==> config.mk <==
export PLATFORM = ihp-sg13g2
export DESIGN_NAME = actor_step_scheduler
export DESIGN_NICKNAME = d
export VERILOG_FILES = /design/src/rtl/actor_step_scheduler.sv
export SDC_FILE = /design/constraint.sdc
export NUM_CORES = 1
export LEC_CHECK = 0
export ABC_AREA = 1
export BUFFER_PORTS_ARGS = -buffer_cell sg13g2_buf_2
export CAP_MARGIN = 20
export CORE_AREA = 22 22 133 191
export DETAILED_ROUTE_END_ITERATION = 7
export DIE_AREA = 0 0 155 213
export HOLD_SLACK_MARGIN = 0.05
export PLACE_DENSITY = 0.82
export SLEW_MARGIN = 0
export SYNTH_ARGS = -nofsm -noshare
export SYNTH_HDL_FRONTEND = slang
export SYNTH_SLANG_ARGS = --single-unit
==> constraint.sdc <==
create_clock -name clk -period 2.3 [get_ports clk]
set_clock_uncertainty 0.05 [all_clocks]
set_input_delay 0.69 -clock clk [delete_from_list [all_inputs] [get_ports clk]]
set_output_delay 0.69 -clock clk [all_outputs]
set_load 0.05 [all_outputs]
==> src/rtl/actor_step_scheduler.sv <==
// Frame tick generator and per-frame actor step scheduler: fractional speed accumulators
// decide which actors advance, and due steps are issued one at a time over valid/ready.
module actor_step_scheduler #(
    parameter int CLK_HZ     = 25000000,
    parameter int FRAME_HZ   = 60,
    parameter int NUM_ACTORS = 5,
    parameter int SPEED_W    = 7,
    parameter int SPEED_FULL = 100
) (
    input  logic                            clk,
    input  logic                            reset,
    input  logic                            enable,
    input  logic                            pause,
    input  logic [NUM_ACTORS*SPEED_W-1:0]   speed,
    input  logic                            step_ready,
    input  logic                            overrun_clr,
    output logic                            frame_tick,
    output logic                            step_valid,
    output logic [$clog2(NUM_ACTORS)-1:0]   step_id,
    output logic                            busy,
    output logic                            overrun
);
    localparam int DIV   = CLK_HZ / FRAME_HZ;
    localparam int CNT_W = (DIV > 1) ? $clog2(DIV) : 1;
    localparam int ID_W  = $clog2(NUM_ACTORS);
    localparam int ACC_W = SPEED_W + 1;
    localparam int SUM_W = SPEED_W + 2;
    localparam logic [CNT_W-1:0] CNT_LAST = CNT_W'(DIV - 1);
    localparam logic [ID_W-1:0]  ID_LAST  = ID_W'(NUM_ACTORS - 1);
    localparam logic [SUM_W-1:0] FULL     = SUM_W'(SPEED_FULL);

    typedef enum logic [1:0] {
        IDLE,
        SCAN,
        ISSUE
    } state_t;

    state_t                        state_q, state_d;
    logic [CNT_W-1:0]              cnt_q, cnt_d;
    logic                          frame_tick_q;
    logic [ID_W-1:0]               idx_q, idx_d;
    logic [NUM_ACTORS*SPEED_W-1:0] snap_q, snap_d;
    logic [ACC_W-1:0]              acc_q [NUM_ACTORS];
    logic [ACC_W-1:0]              acc_d [NUM_ACTORS];
    logic                          step_valid_q, step_valid_d;
    logic [ID_W-1:0]               step_id_q, step_id_d;
    logic                          overrun_q, overrun_d;

    logic                          tick_int;
    logic [SPEED_W-1:0]            cur_speed;
    logic [SUM_W-1:0]              eff_speed;
    logic [SUM_W-1:0]              sum;

    always_comb begin
        tick_int = (cnt_q == CNT_LAST);
        cnt_d    = tick_int ? '0 : cnt_q + CNT_W'(1);
    end

    // Speeds above full are clamped so an actor never takes two steps in one frame.
    always_comb begin
        cur_speed = snap_q[int'(idx_q)*SPEED_W +: SPEED_W];
        eff_speed = (SUM_W'(cur_speed) > FULL) ? FULL : SUM_W'(cur_speed);
        sum       = SUM_W'(acc_q[idx_q]) + eff_speed;
    end

    always_comb begin
        state_d      = state_q;
        idx_d        = idx_q;
        snap_d       = snap_q;
        acc_d        = acc_q;
        step_valid_d = step_valid_q;
        step_id_d    = step_id_q;
        overrun_d    = overrun_q;

        case (state_q)
            IDLE: begin
                if (tick_int && enable && !pause) begin
                    snap_d  = speed;
                    idx_d   = '0;
                    state_d = SCAN;
                end
            end
            SCAN: begin
                if (sum >= FULL) begin
                    acc_d[idx_q] = ACC_W'(sum - FULL);
                    step_valid_d = 1'b1;
                    step_id_d    = idx_q;
                    state_d      = ISSUE;
                end else begin
                    acc_d[idx_q] = ACC_W'(sum);
                    if (idx_q == ID_LAST) begin
                        state_d = IDLE;
                    end else begin
                        idx_d = idx_q + ID_W'(1);
                    end
                end
            end
            ISSUE: begin
                if (step_ready) begin
                    step_valid_d = 1'b0;
                    if (idx_q == ID_LAST) begin
                        state_d = IDLE;
                    end else begin
                        idx_d   = idx_q + ID_W'(1);
                        state_d = SCAN;
                    end
                end
            end
            default: state_d = IDLE;
        endcase

        // A tick landing mid-scan is dropped; setting takes priority over clearing.
        if (overrun_clr) begin
            overrun_d = 1'b0;
        end
        if (tick_int && (state_q != IDLE)) begin
            overrun_d = 1'b1;
        end

        if (!enable) begin
            state_d      = IDLE;
            step_valid_d = 1'b0;
            for (int i = 0; i < NUM_ACTORS; i++) begin
                acc_d[i] = '0;
            end
        end
    end

    always_ff @(posedge clk or negedge reset) begin
        if (!reset) begin
            state_q      <= IDLE;
            cnt_q        <= '0;
            frame_tick_q <= 1'b0;
            idx_q        <= '0;
            snap_q       <= '0;
            step_valid_q <= 1'b0;
            step_id_q    <= '0;
            overrun_q    <= 1'b0;
            for (int i = 0; i < NUM_ACTORS; i++) begin
                acc_q[i] <= '0;
            end
        end else begin
            state_q      <= state_d;
            cnt_q        <= cnt_d;
            frame_tick_q <= tick_int;
            idx_q        <= idx_d;
            snap_q       <= snap_d;
            step_valid_q <= step_valid_d;
            step_id_q    <= step_id_d;
            overrun_q    <= overrun_d;
            for (int i = 0; i < NUM_ACTORS; i++) begin
                acc_q[i] <= acc_d[i];
            end
        end
    end

    assign frame_tick = frame_tick_q;
    assign step_valid = step_valid_q;
    assign step_id    = step_id_q;
    assign busy       = (state_q != IDLE);
    assign overrun    = overrun_q;

endmodule

## Yosys cells after proc, flatten, opt, wreduce, memory -nomap -nowiden

Cells that the tools add are included.

| storage, ports and cells | value |
|---|---|
| bits of input ports | 41 |
| flip-flop bits (word level) | 105 |
| logic and storage cells | 81 |
| output and inout bits | 7 |

| cells by class | value |
|---|---|
| eq/ne operators | 13 |
| $mul | 1 |
| $add $sub $neg | 4 |
| reduce and logical (&&, ||, !) cells | 14 |
| bitwise operators | 1 |
| $lt $le $gt $ge | 4 |
| multiplexer cells | 30 |
| shifts and indexed selects | 1 |

Operators by type and width:

| operator | count |
|---|---|
| 2-to-1 mux 40 bit | 3 |
| bitwise mux 40 bit | 2 |
| variable part select 35 x 7 -> 7 bit | 1 |
| binary-select mux 8 bit (select 3 bit) | 1 |
| demux 8 bit (select 3 bit) | 1 |
| 2-to-1 mux 8 bit | 3 |
| adder 19 x 1 -> 19 bit (second input constant) | 1 |
| equality test 19 bit (second input constant) | 1 |
| 2-to-1 mux 19 bit | 1 |
| 2-to-1 mux 3 bit | 4 |
| 2-to-1 mux 2 bit | 5 |
| adder 8 x 7 -> 9 bit | 1 |
| greater-or-equal comparator 9 x 7 -> 1 bit (second input constant) | 1 |
| != test 3 bit (second input constant) | 3 |
| case mux 3 bit (3 select lines) | 1 |
| subtractor 8 x 7 -> 8 bit (second input constant) | 1 |
| > comparator 7 bit (second input constant) | 1 |
| 2-to-1 mux 7 bit | 1 |
| multiplier 3 x 3 -> 6 bit (second input constant) | 1 |
| 2-to-1 mux 1 bit | 6 |
| != test 2 bit (second input constant) | 3 |
| case mux 2 bit (3 select lines) | 1 |
| AND reduction 3 bit | 2 |
| greater-or-equal comparator 4 bit (second input constant) | 1 |
| other kinds (17) | 22 |

## Logic depth before layout (Yosys ltp)

Gate-level depths: netlist of the first run.

| logic depth | value |
|---|---|
| word-level depth | 10 |
| mapped depth | 31 |
| mapped depth without buffers | 29 |

## Least setup slack after synthesis of the first run

No wires, ideal clock.

| timing path | value |
|---|---|
| path kind | reg2reg |
| start point | register idx_q[0] |
| end point | register acc_q[12] (netlist bit) |
| cell stages (with the launch flop) | 25 |
| path buffers | 4 |
| data required time | 2,131 ps |
| slack | 61 ps |
| clock period less this slack | 2,239 ps |
| setup time | 119 ps |
| arrival time | 2,071 ps |
| path through | dfrbpq_1 -> buf_8 -> nor2_2 -> buf_8 -> nand2_1 -> nand4_1 -> a22oi_1 -> nor2_2 -> nand2_2 -> nand3_1 -> o21ai_1 -> nand2_2 -> nand2_2 -> nand2_2 -> nand2_2 -> xnor2_1 -> nand2_2 -> nor2b_2 -> nand2_2 -> nand2_2 -> buf_8 -> nand3_1 -> buf_1 -> nand3_1 -> nand2_1 |

| between the ends | value |
|---|---|
| cells in the longest elaborated chain, start to end | 10 |
| elaborated cells between the ends (all ways) | 21 |
| classes of those cells | add/sub (2); mul (1); order compare (4); shift (1); mux (11); bitwise (1); reduce/logical (1) |

Ends and longest elaborated chain:

| what | RTL line | source |
|---|---|---|
| start: declaration | 41 | `logic [ID_W-1:0] idx_q, idx_d;` |
| start signal: assignment | 146 | `idx_q <= idx_d;` |
| multiplier 3 x 3 -> 6 bit or NOT 3 -> 4 bit (tied branches) | -- |  |
| variable part select 35 x 7 -> 7 bit or binary-select mux 8 bit (select 3 bit) (tied branches) | 61, 63 |  |
| > comparator 7 bit or 2-to-1 mux 8 bit (tied branches) | 62, 63 |  |
| 2-to-1 mux 7 bit or 2-to-1 mux 8 bit (tied branches) | 62, 63 |  |
| adder 8 x 7 -> 9 bit | 63 | `sum = SUM_W'(acc_q[idx_q]) + eff_speed;` |
| subtractor 8 x 7 -> 8 bit | 85 | `acc_d[idx_q] = ACC_W'(sum - FULL);` |
| bitwise mux 40 bit | 85 |  |
| 2-to-1 mux 40 bit (*) | 84 | `if (sum >= FULL) begin` |
| 2-to-1 mux 40 bit (*) | 75 | `case (state_q)` |
| 2-to-1 mux 40 bit (*) | 120 | `if (!enable) begin` |
| end signal: indexed assignment | 152 | `acc_q[i] <= acc_d[i];` |
| end: declaration | 43 | `logic [ACC_W-1:0] acc_q [NUM_ACTORS];` |

Mark *: on every way between the ends. The rest lies on a longest branch, timed or not. The select of a mux whose other input is x is not followed.
A chain may end at the register's enable or synchronous reset.

## Final worst setup path of the first run

| timing path | value |
|---|---|
| start point | register idx_q[0] |
| end point | register acc_q[28] (netlist bit) |

The elaborated chain is that of the path after synthesis.

==> run metrics, run 1 <==
status=finished, violations left; failing checks=max-fanout violations, negative setup slack; Hold WC Path Type=reg -> reg; routed vias=5,177; htree depth=4; synthesized flop and latch total=105; Finish-stage setup viols=39; Final nets=827; area of placed instances=10,700 µm²; grt Metal4 use=1.63%; fmax=0.370 GHz; Crit Reg-Reg Startpoint=idx_q[0]$_DFFE_PN0P_; fin area=12,200 µm²; diodes inserted=0; cts bufs inserted=17; startpoint types=flop; first-pass GRT wire length=31.7 mm; DIE AREA=33,000 µm²; Core Util, Final=66.1%; root cell of the clock tree=buf_8; FF+latch area=5150 µm²; unrepaired setup endpoints after global routing=yes; row count=44; CTS hold repair buffers=0; Seq/Total Area, Yosys=52.7%; initial antenna violation count=0; RePlAce Congestion=0.514; Metal2 Usage GRT=24.8%; fin crit share=117%; Fill cells=792; Die X=155 µm; Syn Nets=651; Critical Path Sink Type=flop; max-fanout violation count=1; Worst-path clk slew=0.03 ns; pwr/cell area=386 nW/µm²; final WL=22.3 mm; slew margin rel.=79.3%; grt ovf=0; first-pass iteration count of the detailed router=5; Leakage=497 nW; DR vias/cell=6.54; VDD IR-drop max=4.43 mV; IO Port Bufs=47; Metal3 usage=10.2%; I/O pins=48; core area=18,400 µm²; critical path type=reg -> reg; max-cap viol count=0; Netlist cell types=32; area grow syn2layout=24.7%; DIE HEIGHT=213 µm; deepest clock path buffer count=2; Slew @ Worst Pin=0.520 ns; clk sink count=105; CTS tree=done; Hold Path Origin=overrun$_DFFE_PN0P_; Crit. Startpoint=idx_q[0]$_DFFE_PN0P_; Detail Route Metal3 WL=7.53 mm; Final WS setup=-0.399 ns; drt wl/cell=28.2 µm; dpl hpwl=15.3 mm; vias in the first global route=4,631; routed length on Metal2=11.7 mm; Crit path required time=2.44 ns; pin count of the biggest net entering global routing=17; layer with the highest usage=Metal2; Crit Path Max Fanout=7; Post-Route Setup TNS=-11.60 ns; synthesized area per cell=16.0 µm²; antenna viol nets, final=0; initial drt markers=422; initial core utilization=53.0%; DRC viols=0; Worst EP arrival=2.84 ns; Synthesis Warnings=1; crit path time final=2.70 ns; tapcells inserted=0; max-slew violation count=0; final hold violations=0; WL Metal4=3.01 mm; Total GRT Usage=8.65%; clock latency on the worst-skew pair=0.30 ns; Mapped Cells=610; Mapped Area=9770 µm²; layout cell share with drive strength beyond 1=23.5%; Multi-input gate area=4230 µm²
synthesized netlist by cell type:
| cell type | n | area [µm²] |
|---|---|---|
| dfrbpq_1 | 105 | 5140 |
| a221oi_1 | 1 | 14.5 |
| buf_2 | 1 | 9.07 |
| inv_4 | 2 | 21.8 |
| a22oi_1 | 13 | 141 |
| buf_1 | 7 | 50.8 |
| inv_2 | 2 | 14.5 |
| nand4_1 | 13 | 142 |
| buf_8 | 5 | 118 |
| inv_1 | 69 | 376 |
| nor2b_2 | 2 | 25.4 |
| xnor2_1 | 14 | 203 |
| nor2b_1 | 8 | 72.6 |
| nor2_1 | 33 | 240 |
| or2_2 | 1 | 10.9 |
| o21ai_1 | 44 | 399 |
| nor3_1 | 17 | 154 |
| nand2b_1 | 5 | 45.4 |
| and4_1 | 1 | 14.5 |
| or2_1 | 4 | 36.3 |
| nand2_1 | 155 | 1120 |
| nor2_2 | 6 | 65.3 |
| xor2_1 | 7 | 102 |
| a21oi_1 | 11 | 99.8 |
| nor4_1 | 2 | 21.8 |
| nand2_2 | 17 | 185 |
| mux2_1 | 35 | 635 |
| nand3b_1 | 1 | 12.7 |
| a21o_1 | 1 | 12.7 |
| nand3_1 | 25 | 227 |
| buf_4 | 2 | 29.0 |
| inv_8 | 1 | 18.1 |
layout by cell type, fill, tap and decap left out, types with 14 or more instances in the layout:
cell      synthesis  layout
mux2_1           35      35
buf_2             1      59
nand3_1          25      25
xnor2_1          14      14
nor3_1           17      14
dfrbpq_1        105     103
nor2_1           33      26
nand2_1         155     114
buf_16            0      16
nand2_2          17      58
inv_1            69      74
o21ai_1          44      44
buf_1             7      99
cells by family (layout without fill, tap and decap cells):
logic type             Yosys count  after routing  share of synthesized area, %
multiplexers                    35             35                          6.50
AND/OR/NAND/NOR                290            290                          24.3
XOR/XNOR                        21             21                          3.12
buffers and inverters           89            270                          6.52
flip-flops                     105            105                          52.7
AO/OA/AOI/OAI                   70             70                          6.83
metrics by stage:
step	instances	hold slack, ns	power (mW)	setup slack [ns]
2_1_floorplan	610	0.210	2.81	0.0607
3_3_place_gp	729	0.224	2.96	-0.0616
3_5_place_dp	729	0.235	2.97	-0.179
4_1_cts	774	0.245	4.61	-0.0958
5_1_grt	791	0.258	4.81	-0.535
6_report	791	0.240	4.71	-0.399
worst max-delay path: stages, from the launching register on:
cell and delay (ns):
dfrbpq_2 0.23, nor2_2 0.07, buf_8 0.09, nand2_1 0.04
nand2_1 0.07, nor2_2 0.06, nor2b_1 0.05, nor2b_1 0.10
nand2_1 0.10, nand2_2 0.06, nand2_2 0.06, nand2_2 0.07
nand3_1 0.13, o21ai_1 0.18, nand2_2 0.07, nand2_2 0.05
xor2_1 0.16, nor2_2 0.09, nand2_2 0.05, nor2b_2 0.12
nand2_2 0.08, nand2_2 0.09, buf_2 0.10, buf_1 0.07
nand3_1 0.12, buf_4 0.12, nand3_1 0.04, nand2_1 0.06
what timing repair did:
action	in CTS	in global routing
pin swaps	15	28
setup endpoints to repair	41	41
resized for setup	45	43
setup buffers	28	24
sequential cells by signal, indices dropped and copies added (netlist names):
name / cells
overrun: 1
step_id: 3
cnt_q: 19
snap_q: 35
frame_tick: 1
idx_q: 3
state_q: 2
step_valid: 1
acc_q: 40
routing by layer:
metal | vias to the layer above | part of all wire, %
Metal1 | 2416 | -
Metal4 | 5 | 14
Metal3 | 376 | 34
Metal5 | - | 0.11
Metal2 | 2380 | 53
final timing paths:
path / end / slack [ns] / cells past startpoint
worst max-delay path: acc_q[28]$_DFFE_PN0P_ / -0.40 / 27
worst min-delay path: overrun$_DFFE_PN0P_ / 0.24 / 2
worst max register to register: acc_q[28]$_DFFE_PN0P_ / -0.40 / 27
worst min register to register: overrun$_DFFE_PN0P_ / 0.24 / 2
max in group asynchronous: snap_q[26]$_DFFE_PN0P_ / 1.02 / 3
min in group asynchronous: acc_q[14]$_DFFE_PN0P_ / 0.67 / 2
where the power goes:
| part | switching [mW] | internal, mW |
|---|---|---|
| Sequential | 0.0232 | 2.50 |
| Clock | 0.549 | 1.05 |
| Combinational | 0.357 | 0.230 |
cell type report:
| type | count | share of cell area (%) |
|---|---|---|
| sequential | 105 | 42.3 |
| clock inverter | 7 | 0.313 |
| inverter | 74 | 3.68 |
| multi-input combinational | 416 | 34.7 |
| timing repair buffer | 172 | 12.9 |
| clock buffer | 17 | 6.15 |
Power figures use the tool's default switching activity.
==> run 2: changes to the inputs <==
--- a/config.mk
+++ b/config.mk
@@ -8,11 +8,11 @@
 export ABC_AREA = 1
 export BUFFER_PORTS_ARGS = -buffer_cell sg13g2_buf_2
 export CAP_MARGIN = 20
-export CORE_AREA = 22 22 133 191
+export CORE_AREA = 22 22 125 179
 export DETAILED_ROUTE_END_ITERATION = 7
-export DIE_AREA = 0 0 155 213
+export DIE_AREA = 0 0 147 201
 export HOLD_SLACK_MARGIN = 0.05
-export PLACE_DENSITY = 0.82
+export PLACE_DENSITY = 0.92
 export SLEW_MARGIN = 0
 export SYNTH_ARGS = -nofsm -noshare
 export SYNTH_HDL_FRONTEND = slang
==> constraint.sdc (replaced) <==
create_clock -name clk -period 3.27 [get_ports clk]
set_clock_uncertainty 0.05 [all_clocks]
set_input_delay 0.981 -clock clk [delete_from_list [all_inputs] [get_ports clk]]
set_output_delay 0.981 -clock clk [all_outputs]
set_load 0.05 [all_outputs]
==> run 2 against run 1 <==
Effect of this change:
- the run ends with max-fanout violations unresolved
- fmax fell by 11%
- die area fell by 11%
- global-route usage rose by 1.2 points
==> run metrics, run 2 (synthesis results as in run 1) <==
routed vias=4,897 (-5.4%); Hold WC Path Type=reg -> reg; Die X=147 µm (-5.2%); slew margin rel.=79.5% (+0.27 points); Critical Path Sink Type=flop; I/O pins=48 (unchanged); most common cell after layout, fill and taps aside=nand2_1; RePlAce Congestion=0.538 (+4.6%); pwr/cell area=286 nW/µm² (-26%); VDD IR-drop max=2.64 mV (-40%); DR vias/cell=6.93 (+5.8%); fmax=0.330 GHz (-11%); CTS hold repair buffers=0 (unchanged); Total GRT Usage=9.81% (+1.2 points); Top Registers=acc_q x40, snap_q x35, cnt_q x19; fin area=11,100 µm² (-9.1%); diodes inserted=0 (unchanged); Fill cells=672 (-15%); Crit Path Max Fanout=8 (+1); vias in the first global route=4,478 (-3.3%); root cell of the clock tree=buf_8; max-fanout violation count=1 (unchanged); Final Hold Slack=0.236 ns (-0.00422 ns); deepest clock path buffer count=2 (unchanged); failing checks=max-fanout violations; initial drt markers=373 (-12%); clk sink count=105 (unchanged); dpl hpwl=15.3 mm (about the same); tapcells inserted=0 (unchanged); initial core utilization=61.3% (+8.4 points); Slew @ Worst Pin=0.513 ns (-0.00684 ns); first-pass GRT wire length=31.6 mm (-0.59%); IO Port Bufs=47 (unchanged); unrepaired setup endpoints after global routing=no; first-pass iteration count of the detailed router=4 (-1); clock latency on the worst-skew pair=0.30 ns (about the same); Final Power=3.16 mW (-33%); drt wl/cell=29.0 µm (+2.9%); final hold violations=0 (unchanged); row count=41 (-6.8%); critical path type=reg -> reg; Final nets=743 (-10%); Worst-path clk slew=0.03 ns (about the same); htree depth=4 (unchanged); status=finished, violations left; max reg flops=40 (unchanged); crit path time final=3.03 ns (+0.329 ns); fin crit share=92.6% (-25 points); Finish-stage setup viols=0 (-100%); startpoint types=flop; max-cap viol count=0 (unchanged); pin count of the biggest net entering global routing=17 (unchanged); Core Util, Final=69.6% (+3.5 points); commonest non-fill, non-tap cells in the layout=nand2_1, dfrbpq_1, inv_1; DRC viols=0 (unchanged); max-slew violation count=0 (unchanged); core area=15,900 µm² (-14%); DIE HEIGHT=201 µm (-5.6%); initial antenna violation count=0 (unchanged); area of placed instances=10,200 µm² (-4.2%); Worst EP arrival=3.16 ns (+0.32 ns); Crit path required time=3.40 ns (+0.96 ns); cts bufs inserted=17 (unchanged); final WL=20.5 mm (-8.0%); area grow syn2layout=13.4%; Largest Register=acc_q; DIE AREA=29,500 µm² (-11%); grt ovf=0 (unchanged); Post-Route Setup TNS=0 ns (+11.60 ns); layout cell share with drive strength beyond 1=13.9% (-9.7 points); antenna viol nets, final=0 (unchanged); CTS tree=done; Leakage=386 nW (-22%)
run 2: stage by stage:
stage / worst slack [ns] / instances
after CTS: 0.238 / 702
final: 0.241 / 707
after global routing: 0.00686 / 707
after detailed placement: 0.384 / 678
after floorplan: 1.03 / 610
after global placement: 0.588 / 678
run 2: path summary, 6_finish.rpt:
path,depth (start not counted),slack (ns),endpoint,from
setup reg to reg,22,0.24,acc_q[20]$_DFFE_PN0P_,idx_q[0]$_DFFE_PN0P_
min in group asynchronous,2,1.03,snap_q[30]$_DFFE_PN0P_,reset
hold / removal,1,0.24,cnt_q[16]$_DFF_PN0_,cnt_q[16]$_DFF_PN0_
max in group asynchronous,4,1.49,cnt_q[13]$_DFF_PN0_,reset
hold reg to reg,1,0.24,cnt_q[16]$_DFF_PN0_,cnt_q[16]$_DFF_PN0_
setup / recovery,22,0.24,acc_q[20]$_DFFE_PN0P_,idx_q[0]$_DFFE_PN0P_
run 2: report_power, final:
| part | switching (mW) | total, mW | internal [mW] |
|---|---|---|---|
| Combinational | 0.216 | 0.283 | 0.0671 |
| Clock | 0.374 | 1.11 | 0.739 |
| Sequential | 0.0125 | 1.77 | 1.75 |
run 2: metal layers:
metal,global-route usage (%),routed length (µm),up-vias,part of all wire [%]
Metal5,0,19,-,0.093
Metal4,2.33,3040,3,15
Metal3,11.0,6800,375,33
Metal2,28.7,10600,2268,52
Metal1,-,-,2251,-
run 2: worst max-delay path, cell delays in order, from the launching register on:
cell and delay, ns:
dfrbpq_1 0.21, nor2_2 0.08, buf_1 0.18, buf_1 0.23, nand2_1 0.10, o21ai_1 0.05, a221oi_1 0.07, o21ai_1 0.17
nand3_1 0.20, o21ai_1 0.21, nand2_2 0.08, nand2_2 0.06, xor2_1 0.15, nor2_1 0.10, nand2_2 0.06, nor2b_2 0.14
nand2_2 0.10, nand2_2 0.06, buf_1 0.18, nand3_1 0.19, buf_2 0.14, nand3_1 0.06, nand2_1 0.06
run 2: layout make-up:
type / instances / area (µm²) / share of cell area [%]
clock buffer: 17 / 749 / 6.77
sequential: 105 / 5140 / 46.4
inverter: 74 / 430 / 3.88
clock inverter: 7 / 38.1 / 0.344
multi-input combinational: 416 / 3980 / 36.0
timing repair buffer: 88 / 729 / 6.59
run 2: what timing repair did:
item                                   in CTS  in global routing
setup endpoints to repair                   0                 13
resized for setup                           0                  2
setup buffers                               0                  5
endpoints found under the hold margin       0                  0
==> run 3: changes to the inputs <==
--- a/config.mk
+++ b/config.mk
@@ -13,6 +13,7 @@
 export DIE_AREA = 0 0 147 201
 export HOLD_SLACK_MARGIN = 0.05
 export PLACE_DENSITY = 0.92
+export RECOVER_POWER = 25
 export SLEW_MARGIN = 0
 export SYNTH_ARGS = -nofsm -noshare
 export SYNTH_HDL_FRONTEND = slang
==> run 3 against run 2 <==
Effect of this change:
- largest cell class unchanged
- fmax is essentially flat
- largest power group unchanged
- via count did not move
- wire length is essentially flat
- sequential share of layout area is essentially flat
- hold slack stayed put
- die area did not move
- the run still ends with max-fanout violations unresolved
- critical endpoint unchanged
- clock power barely moved
- critical path type unchanged
- global-route usage unchanged
==> run metrics, run 3 (synthesis results as in run 1) <==
IO Port Bufs=47 (unchanged); fmax=0.330 GHz (about the same); Final nets=743 (unchanged); area grow syn2layout=13.4% (about the same); layout cell share with drive strength beyond 1=13.7% (-0.14 points); Fill cells=671 (-0.15%); final hold violations=0 (unchanged); Crit path required time=3.40 ns (about the same); Hold Path Origin=cnt_q[16]$_DFF_PN0_; CTS hold repair buffers=0 (unchanged); FF+latch area=5140 µm² (unchanged); first-pass iteration count of the detailed router=4 (unchanged); CTS tree=done; cells along the critical path=nor2_2, buf_1, buf_1, nand2_1, o21ai_1, a221oi_1, o21ai_1, nand3_1, o21ai_1, nand2_2, nand2_2, xor2_1, nor2_1, nand2_2, nor2b_2, nand2_2, nand2_2, buf_1, nand3_1, buf_2, nand3_1, nand2_1; crit path time final=3.03 ns (-0.00000300 ns); VDD IR-drop max=2.64 mV (about the same); Slew @ Worst Pin=0.513 ns (-0.000000596 ns); antenna viol nets, final=0 (unchanged); RePlAce Congestion=0.538 (unchanged); routed vias=4,897 (unchanged); vias in the first global route=4,478 (unchanged); initial antenna violation count=0 (unchanged); failing checks=max-fanout violations; startpoint types=flop; grt ovf=0 (unchanged); Largest Register=acc_q; I/O pins=48 (unchanged); critical path type=reg -> reg; commonest non-fill, non-tap cells in the layout=nand2_1, dfrbpq_1, inv_1; CP max stage cell=buf_1; Multi-input gate area=3980 µm² (unchanged); Crit Path Max Fanout=8 (unchanged); final WL=20.5 mm (about the same); first-pass GRT wire length=31.6 mm (unchanged); Hold WC Path Type=reg -> reg; Final WS setup=0.241 ns (+0.00000300 ns); htree depth=4 (unchanged); Worst EP arrival=3.16 ns (about the same); pin count of the biggest net entering global routing=17 (unchanged); DIE HEIGHT=201 µm (unchanged); dpl hpwl=15.3 mm (unchanged); Worst-path clk slew=0.03 ns (about the same); max-slew violation count=0 (unchanged); root cell of the clock tree=buf_8; Post-Route Setup TNS=0 ns (unchanged); max-cap viol count=0 (unchanged); DIE AREA=29,500 µm² (unchanged); worst path bufs/invs=4 (unchanged); most common cell after layout, fill and taps aside=nand2_1; fin area=11,100 µm² (about the same); max incr delay on CP=0.23 ns (about the same); Top delay family on crit path=simple AND/OR/NAND/NOR gates; DRC viols=0 (unchanged); unrepaired setup endpoints after global routing=no; Top Registers=acc_q x40, snap_q x35, cnt_q x19; Critical Path Sink Type=flop; max reg flops=40 (unchanged); clk sink count=105 (unchanged); max-fanout violation count=1 (unchanged); Finish-stage setup viols=0 (unchanged); Die X=147 µm (unchanged); slew margin rel.=79.5% (unchanged); diodes inserted=0 (unchanged); initial drt markers=373 (unchanged); tapcells inserted=0 (unchanged); status=finished, violations left; Leakage=386 nW (about the same); area of placed instances=10,200 µm² (unchanged); core area=15,900 µm² (unchanged); DR vias/cell=6.93 (unchanged); worst slack, placed=0.384 ns (unchanged); deepest clock path buffer count=2 (unchanged); row count=41 (unchanged); cts bufs inserted=17 (unchanged); Crit. Startpoint=idx_q[0]$_DFFE_PN0P_; clock latency on the worst-skew pair=0.30 ns (about the same); Crit Reg-Reg Startpoint=idx_q[0]$_DFFE_PN0P_; initial core utilization=61.3% (unchanged); drt wl/cell=29.0 µm (about the same); Total GRT Usage=9.81% (unchanged); pwr/cell area=286 nW/µm² (about the same); CP most frequent cell=nand2_2; fin crit share=92.6% (about the same)
## run 3: changes by cell type in the layout (fill, tap and decap cells not counted)
cell,before,now
buf_1,38,39
buf_2,50,49
## run 3: layout make-up
class / count / area share (%)
sequential: 105 / 46.5
multi-input combinational: 416 / 36.0
clock buffer: 17 / 6.77
timing repair buffer: 88 / 6.57
inverter: 74 / 3.88
clock inverter: 7 / 0.344
## run 3: metrics by stage
| step | util, % | hold WS [ns] | total power, mW | cells |
|---|---|---|---|---|
| after global routing | 69.6 | 0.242 | 3.24 | 707 |
| after CTS | 69.3 | 0.235 | 3.16 | 702 |
| final | 69.6 | 0.236 | 3.16 | 707 |
| after global placement | 64.4 | 0.220 | 2.03 | 678 |
| after floorplan | - | 0.210 | 1.98 | 610 |
| after detailed placement | 64.4 | 0.227 | 2.05 | 678 |
## run 3: what timing repair did
item,4_1_cts,5_1_grt
setup endpoints to repair,0,13
setup buffers,0,5
resized for setup,0,2
## run 3: path summary, 6_finish.rpt
check	end	slack (ns)	cells after the start
max in group asynchronous	cnt_q[13]$_DFF_PN0_	1.42	4
worst min register to register	cnt_q[16]$_DFF_PN0_	0.24	1
min in group asynchronous	snap_q[30]$_DFFE_PN0P_	1.10	2
worst max register to register	acc_q[20]$_DFFE_PN0P_	0.24	22
worst min-delay path	cnt_q[16]$_DFF_PN0_	0.24	1
worst max-delay path	acc_q[20]$_DFFE_PN0P_	0.24	22
## run 3: routing by layer
metal | GRT usage (%) | vias up | wire (µm)
Metal3 | 11.0 | 375 | 6800
Metal4 | 2.33 | 3 | 3040
Metal1 | - | 2251 | -
Metal2 | 28.7 | 2268 | 10600
Metal5 | 0 | - | 19
## run 3: power by group
group / internal, mW / total, mW / switching [mW]
registers: 1.75 / 1.77 / 0.0125
logic: 0.0670 / 0.282 / 0.215
clock network: 0.739 / 1.11 / 0.374
